**config.mk**
```make
export PLATFORM = asap7
export DESIGN_NAME = tdm_mux8
export DESIGN_NICKNAME = d
export VERILOG_FILES = /design/src/rtl/tdm_mux8_pkg.sv /design/src/rtl/tdm_mux8_rr_arb8.sv /design/src/rtl/tdm_mux8.sv
export SDC_FILE = /design/constraint.sdc
export NUM_CORES = 1
export LEC_CHECK = 0
export ABC_AREA = 1
export BUFFER_PORTS_ARGS = -buffer_cell BUFx2_ASAP7_75t_R
export CORE_ASPECT_RATIO = 0.7
export CORE_MARGIN = 2
export CORE_UTILIZATION = 25
export CORNER = TC
export CTS_CLUSTER_DIAMETER = 40
export DETAILED_ROUTE_END_ITERATION = 10
export GPL_ROUTABILITY_DRIVEN = 0
export GPL_TIMING_DRIVEN = 0
export SKIP_CTS_REPAIR_TIMING = 1
export SLEW_MARGIN = 20
export SYNTH_ARGS = -nofsm -noshare
export SYNTH_HDL_FRONTEND = slang
export SYNTH_SLANG_ARGS = --single-unit
```
**constraint.sdc**
```tcl
# times in ps, capacitances in fF
create_clock -name clk -period 475 [get_ports clk]
set_input_delay 0 -clock clk [delete_from_list [all_inputs] [get_ports clk]]
set_output_delay 0 -clock clk [all_outputs]
set_load 1 [all_outputs]
```
**src/rtl/tdm_mux8_pkg.sv**
```systemverilog
// Shared constants for the 8-lane TDM collector and its round-robin arbiter.
package tdm_mux8_pkg;
   localparam int NUM_LANES = 8;
   localparam int SEL_W     = 3;
   localparam int CNT_W     = 16;

   localparam logic [CNT_W-1:0] CNT_MAX = '1;
endpackage

```
**src/rtl/tdm_mux8_rr_arb8.sv**
```systemverilog
// Combinational round-robin arbiter: first requester at or after ptr_i wins,
// searching upward and wrapping 7 -> 0.
module rr_arb8
   import tdm_mux8_pkg::*;
(
   input  logic [NUM_LANES-1:0] request_i,
   input  logic [SEL_W-1:0]     ptr_i,
   output logic [NUM_LANES-1:0] grant_o,
   output logic [SEL_W-1:0]     grant_idx_o
);

   logic             found;
   logic [SEL_W-1:0] idx;

   always_comb begin
      grant_o     = '0;
      grant_idx_o = '0;
      found       = 1'b0;
      idx         = '0;
      for (int k = 0; k < NUM_LANES; k++) begin
         // Offset addition wraps naturally in SEL_W bits.
         idx = ptr_i + SEL_W'(k);
         if (!found && request_i[idx]) begin
            found          = 1'b1;
            grant_o[idx]   = 1'b1;
            grant_idx_o    = idx;
         end
      end
   end

endmodule

```
**src/rtl/tdm_mux8.sv**
```systemverilog
// 8-lane time-division collector: round-robin picks one eligible lane per
// cycle into a single registered output stage with a saturating beat counter.
module tdm_mux8
   import tdm_mux8_pkg::*;
#(
   parameter int WIDTH = 8
) (
   input  logic                       clk,
   input  logic                       rst_n,
   input  logic [NUM_LANES-1:0]       lane_en,
   input  logic [NUM_LANES-1:0]       in_valid,
   input  logic [NUM_LANES*WIDTH-1:0] in_data,
   output logic [NUM_LANES-1:0]       in_ready,
   output logic                       out_valid,
   input  logic                       out_ready,
   output logic [WIDTH-1:0]           out_data,
   output logic [SEL_W-1:0]           out_sel,
   output logic [CNT_W-1:0]           beat_cnt
);

   logic [NUM_LANES-1:0][WIDTH-1:0] lanes;
   logic [NUM_LANES-1:0]            eligible;
   logic [NUM_LANES-1:0]            grant;
   logic [SEL_W-1:0]                grant_idx;
   logic                            load_en;
   logic                            accept;

   logic                 out_valid_q, out_valid_d;
   logic [WIDTH-1:0]     out_data_q,  out_data_d;
   logic [SEL_W-1:0]     out_sel_q,   out_sel_d;
   logic [SEL_W-1:0]     ptr_q,       ptr_d;
   logic [CNT_W-1:0]     cnt_q,       cnt_d;

   assign lanes    = in_data;
   assign eligible = in_valid & lane_en;
   assign load_en  = !out_valid_q || out_ready;

   rr_arb8 u_arb (
      .request_i   (eligible),
      .ptr_i       (ptr_q),
      .grant_o     (grant),
      .grant_idx_o (grant_idx)
   );

   assign accept   = load_en && (|grant);
   // Reset forces ready low combinationally so no beat is taken while held.
   assign in_ready = (rst_n && load_en) ? grant : '0;

   always_comb begin
      out_valid_d = out_valid_q;
      out_data_d  = out_data_q;
      out_sel_d   = out_sel_q;
      ptr_d       = ptr_q;
      cnt_d       = cnt_q;
      if (accept) begin
         out_valid_d = 1'b1;
         out_data_d  = lanes[grant_idx];
         out_sel_d   = grant_idx;
         ptr_d       = grant_idx + SEL_W'(1);
      end else if (load_en) begin
         out_valid_d = 1'b0;
      end
      if (out_valid_q && out_ready && (cnt_q != CNT_MAX))
         cnt_d = cnt_q + CNT_W'(1);
   end

   always_ff @(posedge clk or negedge rst_n) begin
      if (!rst_n) begin
         out_valid_q <= 1'b0;
         out_data_q  <= '0;
         out_sel_q   <= '0;
         ptr_q       <= '0;
         cnt_q       <= '0;
      end else begin
         out_valid_q <= out_valid_d;
         out_data_q  <= out_data_d;
         out_sel_q   <= out_sel_d;
         ptr_q       <= ptr_d;
         cnt_q       <= cnt_d;
      end
   end

   assign out_valid = out_valid_q;
   assign out_data  = out_data_q;
   assign out_sel   = out_sel_q;
   assign beat_cnt  = cnt_q;

endmodule

```
## Yosys cells after proc, flatten, opt, wreduce, memory -nomap -nowiden

Index checks and enable logic that the tools add are counted.

| operators by class | value |
|---|---|
| equal/unequal tests | 1 |
| order comparisons | 17 |
| multiplexer cells | 60 |
| $add $sub $neg | 9 |
| reduce and logical (&&, ||, !) cells | 30 |
| bitwise operators | 8 |

Operators by type and width:

| cell | number |
|---|---|
| $mux W8 | 10 |
| $or A8 B8 Y8 | 7 |
| $lt A3 B4 Y1 const B | 9 |
| $mux W1 | 25 |
| $bmux W1 S3 | 8 |
| $bmux W8 S3 | 1 |
| $demux W1 S3 | 8 |
| $ge A3 B1 Y1 const B | 8 |
| $mux W3 | 8 |
| $logic_and A1 B1 Y1 | 19 |
| $add A16 B1 Y16 const B | 1 |
| $ne A16 B16 Y1 const B | 1 |
| $add A3 B3 Y3 const B | 4 |
| $and A8 B8 Y8 | 1 |
| $logic_not A1 Y1 | 8 |
| $reduce_or A8 Y1 | 1 |
| $add A3 B1 Y3 const B | 2 |
| $add A3 B2 Y3 const B | 2 |
| $reduce_bool A2 Y1 | 1 |
| $logic_or A1 B1 Y1 | 1 |

| storage, ports and cells | value |
|---|---|
| bits of input ports | 83 |
| output and inout bits | 36 |
| word-level logic and storage cells | 130 |
| bits in registers | 31 |

## Logic depth before layout (Yosys ltp)

Gate-level depths: netlist of the first run.

| logic depth | value |
|---|---|
| depth after elaboration | 28 |
| depth in mapped cells | 21 |
| gate-level depth less buffers | 18 |

## Cells and area by module

From an unflattened synthesis of the first run, not the netlist that was laid out.

| second synthesis, totals | value |
|---|---|
| cells, all modules | 572 |
| area total of the unflattened synthesis | 63.321 um2 |

Modules (own cells, without submodules):

| module | cells each | area an instance (um2) | times used | seq. area each (um2) |
|---|---|---|---|---|
| tdm_mux8 | 315 | 38.477 | 1 | 11.751 |
| rr_arb8 | 257 | 24.844 | 1 | 0.000 |

## Worst setup path after synthesis of the first run

Ideal clock, no wire load.

| path | value |
|---|---|
| path type | reg-to-reg |
| start point | reg ptr_q[0] |
| end point | reg ptr_q[0] |
| path buffers | 3 |
| path slack | -25.2 ps |
| period minus slack after synthesis | 500.2 ps |
| arrival time | 472.1 ps |
| data required time | 446.9 ps |
| library setup time | 28.1 ps |
| cell stages (with the launch flop) | 18 |
| path through | DFFASRHQNx1 -> BUFx6f -> BUFx12f -> XNOR2x1 -> AO21x1 -> AOI21x1 -> NOR2x2 -> INVx5 -> NAND3x2 -> NOR3x2 -> NAND2x1 -> NAND3x1 -> NOR2x2 -> NAND2x2 -> NOR2x1 -> AO21x2 -> BUFx12f -> OAI21x1 |

| between the ends | value |
|---|---|
| longest elaborated chain between the ends | 26 |
| elaborated cells between the ends (all ways) | 110 |
| classes of those cells | add/sub: 8; order compare: 16; mux: 55; bitwise: 7; reduce/logical: 24 |

RTL lines:

| element | line | text |
|---|---|---|
| start, declared | tdm_mux8.sv:31 | `logic [SEL_W-1:0] ptr_q, ptr_d;` |
| start signal, assigned | tdm_mux8.sv:78 | `ptr_q <= ptr_d;` |
| parallel branches: the longest is 26 deep, another holds $lt A3 B4 Y1 | - |  |

Several ways; the timed one is not identified. The select of a mux whose other input is x is not followed.
A chain may end at the register's enable or synchronous reset.

## Worst setup path after layout of the first run

| path | value |
|---|---|
| start point | reg ptr_q[0] |
| end point | reg out_data_q[7], in the netlist out_data[7] |

| between the ends | value |
|---|---|
| longest elaborated chain between the ends | 26 |
| elaborated cells between the ends (all ways) | 111 |
| classes of those cells | add/sub: 7; order compare: 16; mux: 57; bitwise: 7; reduce/logical: 24 |

RTL lines:

| element | line | text |
|---|---|---|
| parallel branches: the longest is 26 deep, another holds $lt A3 B4 Y1 | - |  |
| end signal, assigned | tdm_mux8.sv:76 | `out_data_q <= out_data_d;` |
| end, declared | tdm_mux8.sv:29 | `logic [WIDTH-1:0] out_data_q, out_data_d;` |

Several ways; the timed one is not identified. The select of a mux whose other input is x is not followed.

==> results.yml, run 1 <==
routing:
  via_per_inst: 6.465
  routed-wl-m4_um: 211
  postRouteWirelength_mm: 2.096
  initial_drc_count: 55
  drt_first_pass_iters: 6
  routedWlPerCell_um: 2.090
  m3_routed_wirelength_um: 927
  ant_nets: 0
  m2_wirelength_um: 860
  via_count: 6484
  post-route-drc-count: 0
setup_path:
  critical_path_peak_fanout: 10
  endpoint_kind: "flip-flop"
  criticalPathCategory: "reg2reg"
  worst-endpoint-required_ps: 512
  worst_setup_path_start_kind: "flip-flop"
  cp_data_arrival_time_ps: 556
synth:
  synthDistinctLibCells: 37
  syn_area_per_cell_um2: 0.1136
  ys.warnings.count: 1
  ys_seq_area_share_pct: 15.96
  synth_top_area_cell: "DFFASRHQNx1"
  netlist.area_leader.share_pct: 15.96
  synth.most_common_cell: "INVx1"
  ys_top_cells_by_area: "DFFASRHQNx1 (16%), AOI21x1 (14%), OAI21x1 (14%)"
  yosys_most_used_dff: "DFFASRHQNx1"
  yosys_register_bits: 31
  syn-instance-count: 648
  synth_commonest_cells: "INVx1 (126), AOI21x1 (90), OAI21x1 (87), NAND2x1 (69), NOR2x1 (58)"
  async_flop_share_pct: 100.0
  syn_area_um2: 73.64
clock_tree:
  clock_tree.root_cell: "BUFx4"
  cts.reportedPaths.clkPinSlew_ps: 20
  clkSinkCount: 31
  cts-htree-levels: 2
  insertion_delay_ps: 54
  cts_inserted_buffers: 5
  cts.path.max_buffers: 2
  clock_tree_from_tritoncts: "built"
timing:
  skew_ps: 3.023
  fin_crit_sh_pct: 109.3
  report.final.setup_viol: 23
  worstMarginPinSlew_ps: 139.5
  finalWorstPathRequiredPeriod_ps: 519.0
  grt_setup_unrepaired: "yes"
  finalHoldViolCount: 0
  worst_case_headroom_to_the_max_slew_limit_pct: 56.42
  final.setup.worst_slack_ps: -43.99
  final.setup.tns_ps: -755.6
  achievable-frequency_ghz: 1.927
  drv_slew: 0
final_layout:
  area.growth.synth_to_final_pct: 34.43
  drive_above_1_share_pct: 37.49
  n_antenna_cell: 0
  fin_nets: 981
global_route:
  pin_count_of_the_biggest_net_entering_global_routing: 33
  grt.overflow.total: 0
  grt_util_all_layers_pct: 5.219
  grt_first_pass_wirelength_mm: 3.081
  vias_in_the_first_global_route: 5730
outcome:
  status: "finished with violations"
  failed_checks: "setup timing"
hold_path:
  worst_hold_path_type: "in2async"
die:
  num_io_pins: 119
  std_cell_rows: 52
  start_util_pct: 25.70
  chipHeight_um: 18.36
  die_x_um: 24.51
  placeable_core_region_um2: 286.6
  design.die.area_um2: 450.0
placement:
  portBuffers: 118
  dpl.hpwl_mm: 1.692
flow_run:
  drv_cap: 0
[cell families after synthesis]
family | after synthesis | share of synthesized area, %
flip-flops | 31 | 15.96
other | 1 | 0.05939
AND/OR/NAND/NOR | 204 | 29.00
XOR/XNOR | 14 | 3.069
AO/OA/AOI/OAI | 233 | 38.98
buffers and inverters | 165 | 12.93
[routing by layer]
metal	track usage (%)	part of all wire [%]	up-vias
M1	-	-	2566
M4	1.971	10	97
M7	0.05001	0	-
M2	12.75	41	3464
M5	1.493	4.6	2
M6	0	0	0
M3	9.300	44	355
[critical path, stage by stage (launching register included)]
cell	delay (ps)
DFFASRHQNx1	62
BUFx6f	25
BUFx12f	20
XNOR2x1	40
AOI21x1	28
OAI21x1	24
NAND2x2	23
NAND3x2	34
NOR3x2	31
BUFx3	28
OAI21x1	16
OAI21x1	30
BUFx3	41
AOI211x1	21
OAI21x1	16
AOI21x1	21
NOR2x1	17
OAI21x1	14
[registers in the layout, indices dropped and copies added (netlist names)]
register   flops
beat_cnt      16
out_data       8
out_sel        3
out_valid      1
ptr_q          3
[metrics by stage]
stage               area (µm²)  cells  hold slack, ps  worst slack [ps]  utilization, %
floorplan                75.13    678          -21.16            -19.41               -
global placement         86.77    900           27.84            -79.81           30.28
detailed placement       86.77    900           28.42            -81.48           30.28
CTS                      87.63    908          -32.07            -113.6           30.58
global route             99.00   1003           2.054            -63.98           34.54
finish                   99.00   1003          0.8125            -43.99           34.54
[area by class of cell]
cell class	count	area, µm²
Clock buffer	8	0.8602
Inverter	134	6.255
Buffer	30	4.141
Sequential cell	31	11.75
Fill cell	1394	187.6
Multi-Input combinational cell	451	53.55
Tap cell	104	3.033
Timing Repair Buffer	214	18.05
Tie cell	31	1.356
[layout by cell type (no fill, tap or decap), drive strengths merged]
cell / netlist / layout
AO21: 12 / 12
AND5: 2 / 2
XNOR2: 1 / 1
BUF: 31 / 252
DFFASRHQN: 31 / 31
XOR2: 13 / 13
AND4: 2 / 2
AOI22: 1 / 1
AOI21: 90 / 90
NAND3: 14 / 14
OR4: 2 / 2
AO32: 1 / 1
OR3: 7 / 7
OAI21: 87 / 87
AOI211: 33 / 33
NOR2: 64 / 64
AO221: 1 / 1
OA21: 8 / 8
AND3: 13 / 13
INV: 134 / 134
NAND2: 75 / 75
TIEHI: 1 / 31
NOR3: 12 / 12
AND2: 13 / 13
[final timing paths]
check | end | start | slack, ps | depth (start not counted)
max in group asynchronous | out_data[1] | rst_n | 438 | 3
min in group clk | out_data[7] | in_data[31] | 2 | 7
worst min register to register | out_sel[2] | out_sel[2] | 57 | 1
worst min-delay path | beat_cnt[5] | rst_n | 0.8 | 3
worst max-delay path | out_data[7] | ptr_q[0] | -44 | 17
worst max register to register | out_data[7] | ptr_q[0] | -44 | 17
Power of run 1 is not shown: default switching activity piles up to over one toggle a cycle in this logic, so the estimate is an artifact.
==> inputs of run 2 (changes only) <==
PLACE_DENSITY_LB_ADDON = 0.05   (was default)
==> run 2 against run 1 <==
  * The flow still finishes with violations (setup timing)
  * Clock skew is 0.11 ps higher
  * Worst setup slack improved by 6.4 ps
  * Design area increased by 2.4%
==> results.yml, run 2 (synthesized netlist as in run 1, its figures left out) <==
global_route:
  grt_util_all_layers_pct: 5.786
  grt_first_pass_wirelength_mm: 3.325
  grt.overflow.total: 0
  pin_count_of_the_biggest_net_entering_global_routing: 33
  vias_in_the_first_global_route: 5768
timing:
  grt_setup_unrepaired: "yes"
  drv_slew: 0
  worst_case_headroom_to_the_max_slew_limit_pct: 54.20
  final.setup.worst_slack_ps: -37.54
  report.final.setup_viol: 23
  skew_ps: 3.134
  finalWorstPathRequiredPeriod_ps: 512.5
  worstMarginPinSlew_ps: 146.6
  achievable-frequency_ghz: 1.951
  finalHoldViolCount: 0
  fin_crit_sh_pct: 107.9
setup_path:
  crit_path_cell_trace: "BUFx6f, BUFx12f, XOR2x2, AOI21x1, OAI21x1, NAND2x2, NAND2x2, NOR3x2, NAND3x2, OAI21x1, BUFx3, BUFx2, AOI211x1, OAI21x1, AOI21x1, NOR2x1, OAI21x1"
  critical_path.most_common_cell: "OAI21x1"
  cp_data_arrival_time_ps: 549
  r2r_start: "ptr_q[0]"
  regToRegSetupSlack_ps: -38
  worstReg2RegEnd: "out_data[6]"
  criticalPathCategory: "reg2reg"
  timing.critical_path.buf_inv: 4
  endpoint_kind: "flip-flop"
  worstSetupStartpoint: "ptr_q[0]"
  worstSetupPathDepth: 17
  worst-endpoint-required_ps: 511
  critical_path_peak_fanout: 10
  crit_slowest_cell: "DFFASRHQNx1"
  r2r.worst_path.cells: 17
  worst_setup_path_start_kind: "flip-flop"
  worst_path_largest_cell_delay_ps: 62
  critPathTopFamily: "compound AO/OA/AOI/OAI gates"
  endpoint: "out_data[6]"
final_layout:
  filler_cell_count: 1499
  number_of_flip_flops_in_the_largest_register: 16
  layout.cells.most_common_list: "BUFx2 (122), INVx1 (121), BUFx3 (93)"
  multi_input_comb_area_um2: 54.24
  area.growth.synth_to_final_pct: 37.69
  n_antenna_cell: 0
  fin_nets: 993
  final_common_cell: "BUFx2"
  final_design_area_no_fill_um2: 101.4
  regArea_um2: 11.75
  drive_above_1_share_pct: 39.19
placement:
  dpl.hpwl_mm: 1.882
  portBuffers: 118
  pre_cts_ws_ps: -90.77
  placed_standard_cell_area_um2: 86.77
die:
  chipHeight_um: 18.36
  num_io_pins: 119
  design.die.area_um2: 450.0
  start_util_pct: 25.70
  std_cell_rows: 52
  placeable_core_region_um2: 286.6
  die_x_um: 24.51
flow_run:
  drv_cap: 0
routing:
  postRouteWirelength_mm: 2.328
  ant_nets: 0
  via_per_inst: 6.488
  drt_first_pass_iters: 2
  via_count: 6585
  initial_drc_count: 61
  post-route-drc-count: 0
  routedWlPerCell_um: 2.294
hold_path:
  worst_hold_path_type: "in2async"
clock_tree:
  clkSinkCount: 31
  clock_tree.root_cell: "BUFx4"
  insertion_delay_ps: 54
  cts-htree-levels: 2
  cts.path.max_buffers: 2
  clock_tree_from_tritoncts: "built"
  cts_inserted_buffers: 5
  cts.reportedPaths.clkPinSlew_ps: 21
outcome:
  failed_checks: "setup timing"
  status: "finished with violations"
## run 2: cell count changes in the layout (fill, tap and decap cells not counted), sizes merged
cell / delta
BUF: +11
INV: +1
## run 2: worst min-delay path by stage
stage,from,to,slack [ps],depth (start not counted)
after floorplan,rst_n,beat_cnt[0],-21,0
after detailed placement,rst_n,beat_cnt[3],31,1
after CTS,rst_n,beat_cnt[3],-32,1
after global placement,rst_n,beat_cnt[3],31,1
final,rst_n,beat_cnt[4],1,3
after global routing,out_ready,beat_cnt[15],4,4
## run 2: metal layers
metal  routed length (µm)  global-route usage, %  vias up
M1                      -                      -     2589
M2                   1096                  15.59     3599
M3                    941                  9.313      321
M4                    199                  2.106       76
M5                     90                  1.432        0
M6                      0                      0        0
M7                      0                      0        -
## run 2: area by class of cell
type                    instances  share of cell area (%)
repair buffers                226                   19.17
well taps                     104                   2.991
multi-input cells             451                   53.49
flip-flops and latches         31                   11.59
inverters                     134                   6.168
plain buffers                  30                   4.313
clock buffers                   7                  0.8771
clock inverters                 1                 0.07189
tie cells                      31                   1.337
## run 2: tightest hold or removal path, delay by kind of cell
family / cells / cell delay, ps
buf+inv: 3 / 96
## run 2: metrics by stage
step / util (%) / hold WS, ps / instances / TNS (ps)
global route: 35.38 / 4.245 / 1015 / -1019
floorplan: - / -21.16 / 678 / -197.4
finish: 35.38 / 1.026 / 1015 / -591.9
detailed placement: 30.28 / 30.71 / 900 / -1248
CTS: 30.61 / -32.10 / 908 / -1570
global placement: 30.28 / 30.72 / 900 / -1299
Power of run 2 is left out for the same reason.
==> inputs of run 3 (changes only) <==
ABC_AREA = default   (was 1)
==> run 3 against run 2 <==
  * The run still ends with setup timing unresolved
  * Wire length increased by 1.8%
  * Fmax is 3.9% lower
  * Via count is 4.3% lower
  * Die area is 13% lower
  * Worst hold slack better by 1.8 ps
  * Design area is 19% lower
  * Core utilization shrank 1.4 points
  * Register-to-register slack worse by 21 ps
  * First-iteration DRC count grew to 3.3 times the previous value
  * Non-clock buffer count down 47
  * Worst setup slack got worse by 21 ps
  * Critical path type unchanged
  * Critical endpoint is now out_data[5]
  * Largest cell class unchanged
  * Highest routed layer is now M6
==> results.yml, run 3 <==
setup_path:
  critPathTopFamily: "compound AO/OA/AOI/OAI gates"
  critical_path.most_common_cell: "BUFx6f"
  criticalPathCategory: "reg2reg"
  crit_slowest_cell: "OR5x2"
  timing.critical_path.buf_inv: 5
  regToRegSetupSlack_ps: -59
  worst_path_largest_cell_delay_ps: 62
  worstReg2RegEnd: "out_data[5]"
  cp_data_arrival_time_ps: 583
  worst-endpoint-required_ps: 524
  critical_path_peak_fanout: 7
  r2r_start: "ptr_q[0]"
  worst_setup_path_start_kind: "flip-flop"
  r2r.worst_path.cells: 15
  endpoint_kind: "flip-flop"
  crit_path_cell_trace: "BUFx6f, BUFx12f, AND4x1, AO31x2, OA31x2, AOI211x1, BUFx3, AND4x2, AO33x2, OR4x1, OR5x2, BUFx6f, BUFx6f, AO21x1, OA31x2"
final_layout:
  final_design_area_no_fill_um2: 82.48
  number_of_flip_flops_in_the_largest_register: 16
  final_util_pct: 33.96
  layout.cells.most_common_list: "BUFx2 (135), BUFx3 (53), AO21x1 (51)"
  final_common_cell: "BUFx2"
  final_cells: 814
  n_antenna_cell: 0
  drive_above_1_share_pct: 52.92
  regArea_um2: 11.75
  area.growth.synth_to_final_pct: 32.73
  filler_cell_count: 1276
  fin_nets: 800
  multi_input_comb_area_um2: 46.16
synth:
  ys_seq_area_share_pct: 18.91
  netlist.area_leader.share_pct: 18.91
  syn-instance-count: 509
  syn_area_um2: 62.14
  synth_top_area_cell: "DFFASRHQNx1"
  yosys_most_used_dff: "DFFASRHQNx1"
  async_flop_share_pct: 100.0
  syn_area_per_cell_um2: 0.1221
  synth.most_common_cell: "AO21x1"
  synthDistinctLibCells: 43
  yosys_register_bits: 31
  ys.warnings.count: 1
  synth_commonest_cells: "AO21x1 (54), AND2x2 (50), AND3x1 (50), INVx1 (37)"
  ys_top_cells_by_area: "DFFASRHQNx1 (19%), AO21x1 (7.6%), AND2x2 (7.0%)"
outcome:
  status: "finished with violations"
  failed_checks: "setup timing"
global_route:
  grt_util_all_layers_pct: 6.778
  vias_in_the_first_global_route: 5396
  pin_count_of_the_biggest_net_entering_global_routing: 40
  grt_first_pass_wirelength_mm: 3.352
  grt.overflow.total: 0
placement:
  portBuffers: 118
  place_inst: 753
  dpl.hpwl_mm: 1.895
  placed_standard_cell_area_um2: 74.96
routing:
  via_count: 6301
  initial_drc_count: 199
  m2_wirelength_mm: 1.064
  ant_nets: 0
  drt_first_pass_iters: 4
  post-route-drc-count: 0
  postRouteWirelength_mm: 2.371
  via_per_inst: 7.741
  routed-wl-m4_um: 232
  routedWlPerCell_um: 2.913
  m3_routed_wirelength_um: 933
clock_tree:
  cts.path.max_buffers: 2
  clock_tree_from_tritoncts: "built"
  clock_tree.root_cell: "BUFx4"
  cts-htree-levels: 2
  insertion_delay_ps: 55
  cts_inserted_buffers: 5
  clkSinkCount: 31
  cts.reportedPaths.clkPinSlew_ps: 21
timing:
  grt_setup_unrepaired: "yes"
  drv_slew: 0
  report.final.setup_viol: 22
  worst_case_headroom_to_the_max_slew_limit_pct: 55.34
  worstMarginPinSlew_ps: 142.9
  finalWorstPathRequiredPeriod_ps: 533.6
  skew_ps: 3.362
  achievable-frequency_ghz: 1.874
  final.setup.worst_slack_ps: -58.61
  fin_crit_sh_pct: 112.3
  finalHoldViolCount: 0
hold_path:
  worst_hold_path_type: "in2async"
die:
  std_cell_rows: 48
  start_util_pct: 25.59
  design.die.area_um2: 392.7
  chipHeight_um: 17.19
  die_x_um: 22.84
  placeable_core_region_um2: 242.8
  num_io_pins: 119
flow_run:
  drv_cap: 0
==> run 3: cell types whose count changed in the layout (fill, tap and decap cells not counted), moves of 25 or more <==
cell      before  now
INVx1        121   37
OAI21x1       87    8
AOI21x1       90   14
AO21x1        10   51
NAND2x1       57   16
NOR2x1        53   12
BUFx3         93   53
AND2x2        12   48
AND3x1         9   45
OA211x2        0   31
AOI211x1      33    8
==> run 3: per-layer routing <==
metal | vias up | global-route usage, % | part of all wire [%]
M1 | 2312 | - | -
M2 | 3453 | 17.70 | 45
M6 | 0 | 0.09234 | 0.13
M7 | - | 0 | 0
M3 | 433 | 10.84 | 39
M5 | 4 | 2.442 | 5.8
M4 | 99 | 2.286 | 9.8
==> run 3: worst max-delay path by stage <==
stage,to,start,slack [ps],cells after the start
2_1_floorplan,out_data[3],ptr_q[0],-41,13
3_3_place_gp,out_data[3],ptr_q[0],-104,13
3_5_place_dp,out_data[5],ptr_q[0],-100,13
4_1_cts,in_ready[7],ptr_q[0],-138,12
5_1_grt,in_ready[7],ptr_q[0],-68,14
6_report,out_data[5],ptr_q[0],-59,15
==> run 3: layout make-up <==
class	count	share of cell area [%]
tap	96	3.394
multi-input combinational	400	55.97
inverter	39	2.104
buffer	37	4.879
clock inverter	1	0.1061
sequential	31	14.25
clock buffer	7	0.9546
timing repair buffer	172	16.70
tie	31	1.644
==> run 3: per-stage QoR <==
step | setup TNS (ps) | hold slack [ps] | setup slack [ps]
2_1_floorplan | -444.8 | -21.16 | -41.20
3_3_place_gp | -1466 | 34.91 | -103.9
5_1_grt | -1127 | 6.576 | -67.62
6_report | -908.6 | 2.779 | -58.61
4_1_cts | -1866 | -25.53 | -138.0
3_5_place_dp | -1379 | 35.76 | -99.96
==> run 3: logic make-up (layout without fill, tap and decap cells) <==
kind of cell	Yosys count	count (layout)	synth area share [%]
AO/OA/AOI/OAI	194	194	40.15
XOR/XNOR	15	15	3.871
buffers and inverters	77	256	8.071
flip-flops	31	31	18.91
other	1	31	0.07039
AND/OR/NAND/NOR	191	191	28.93
Power of run 3 is left out for the same reason.
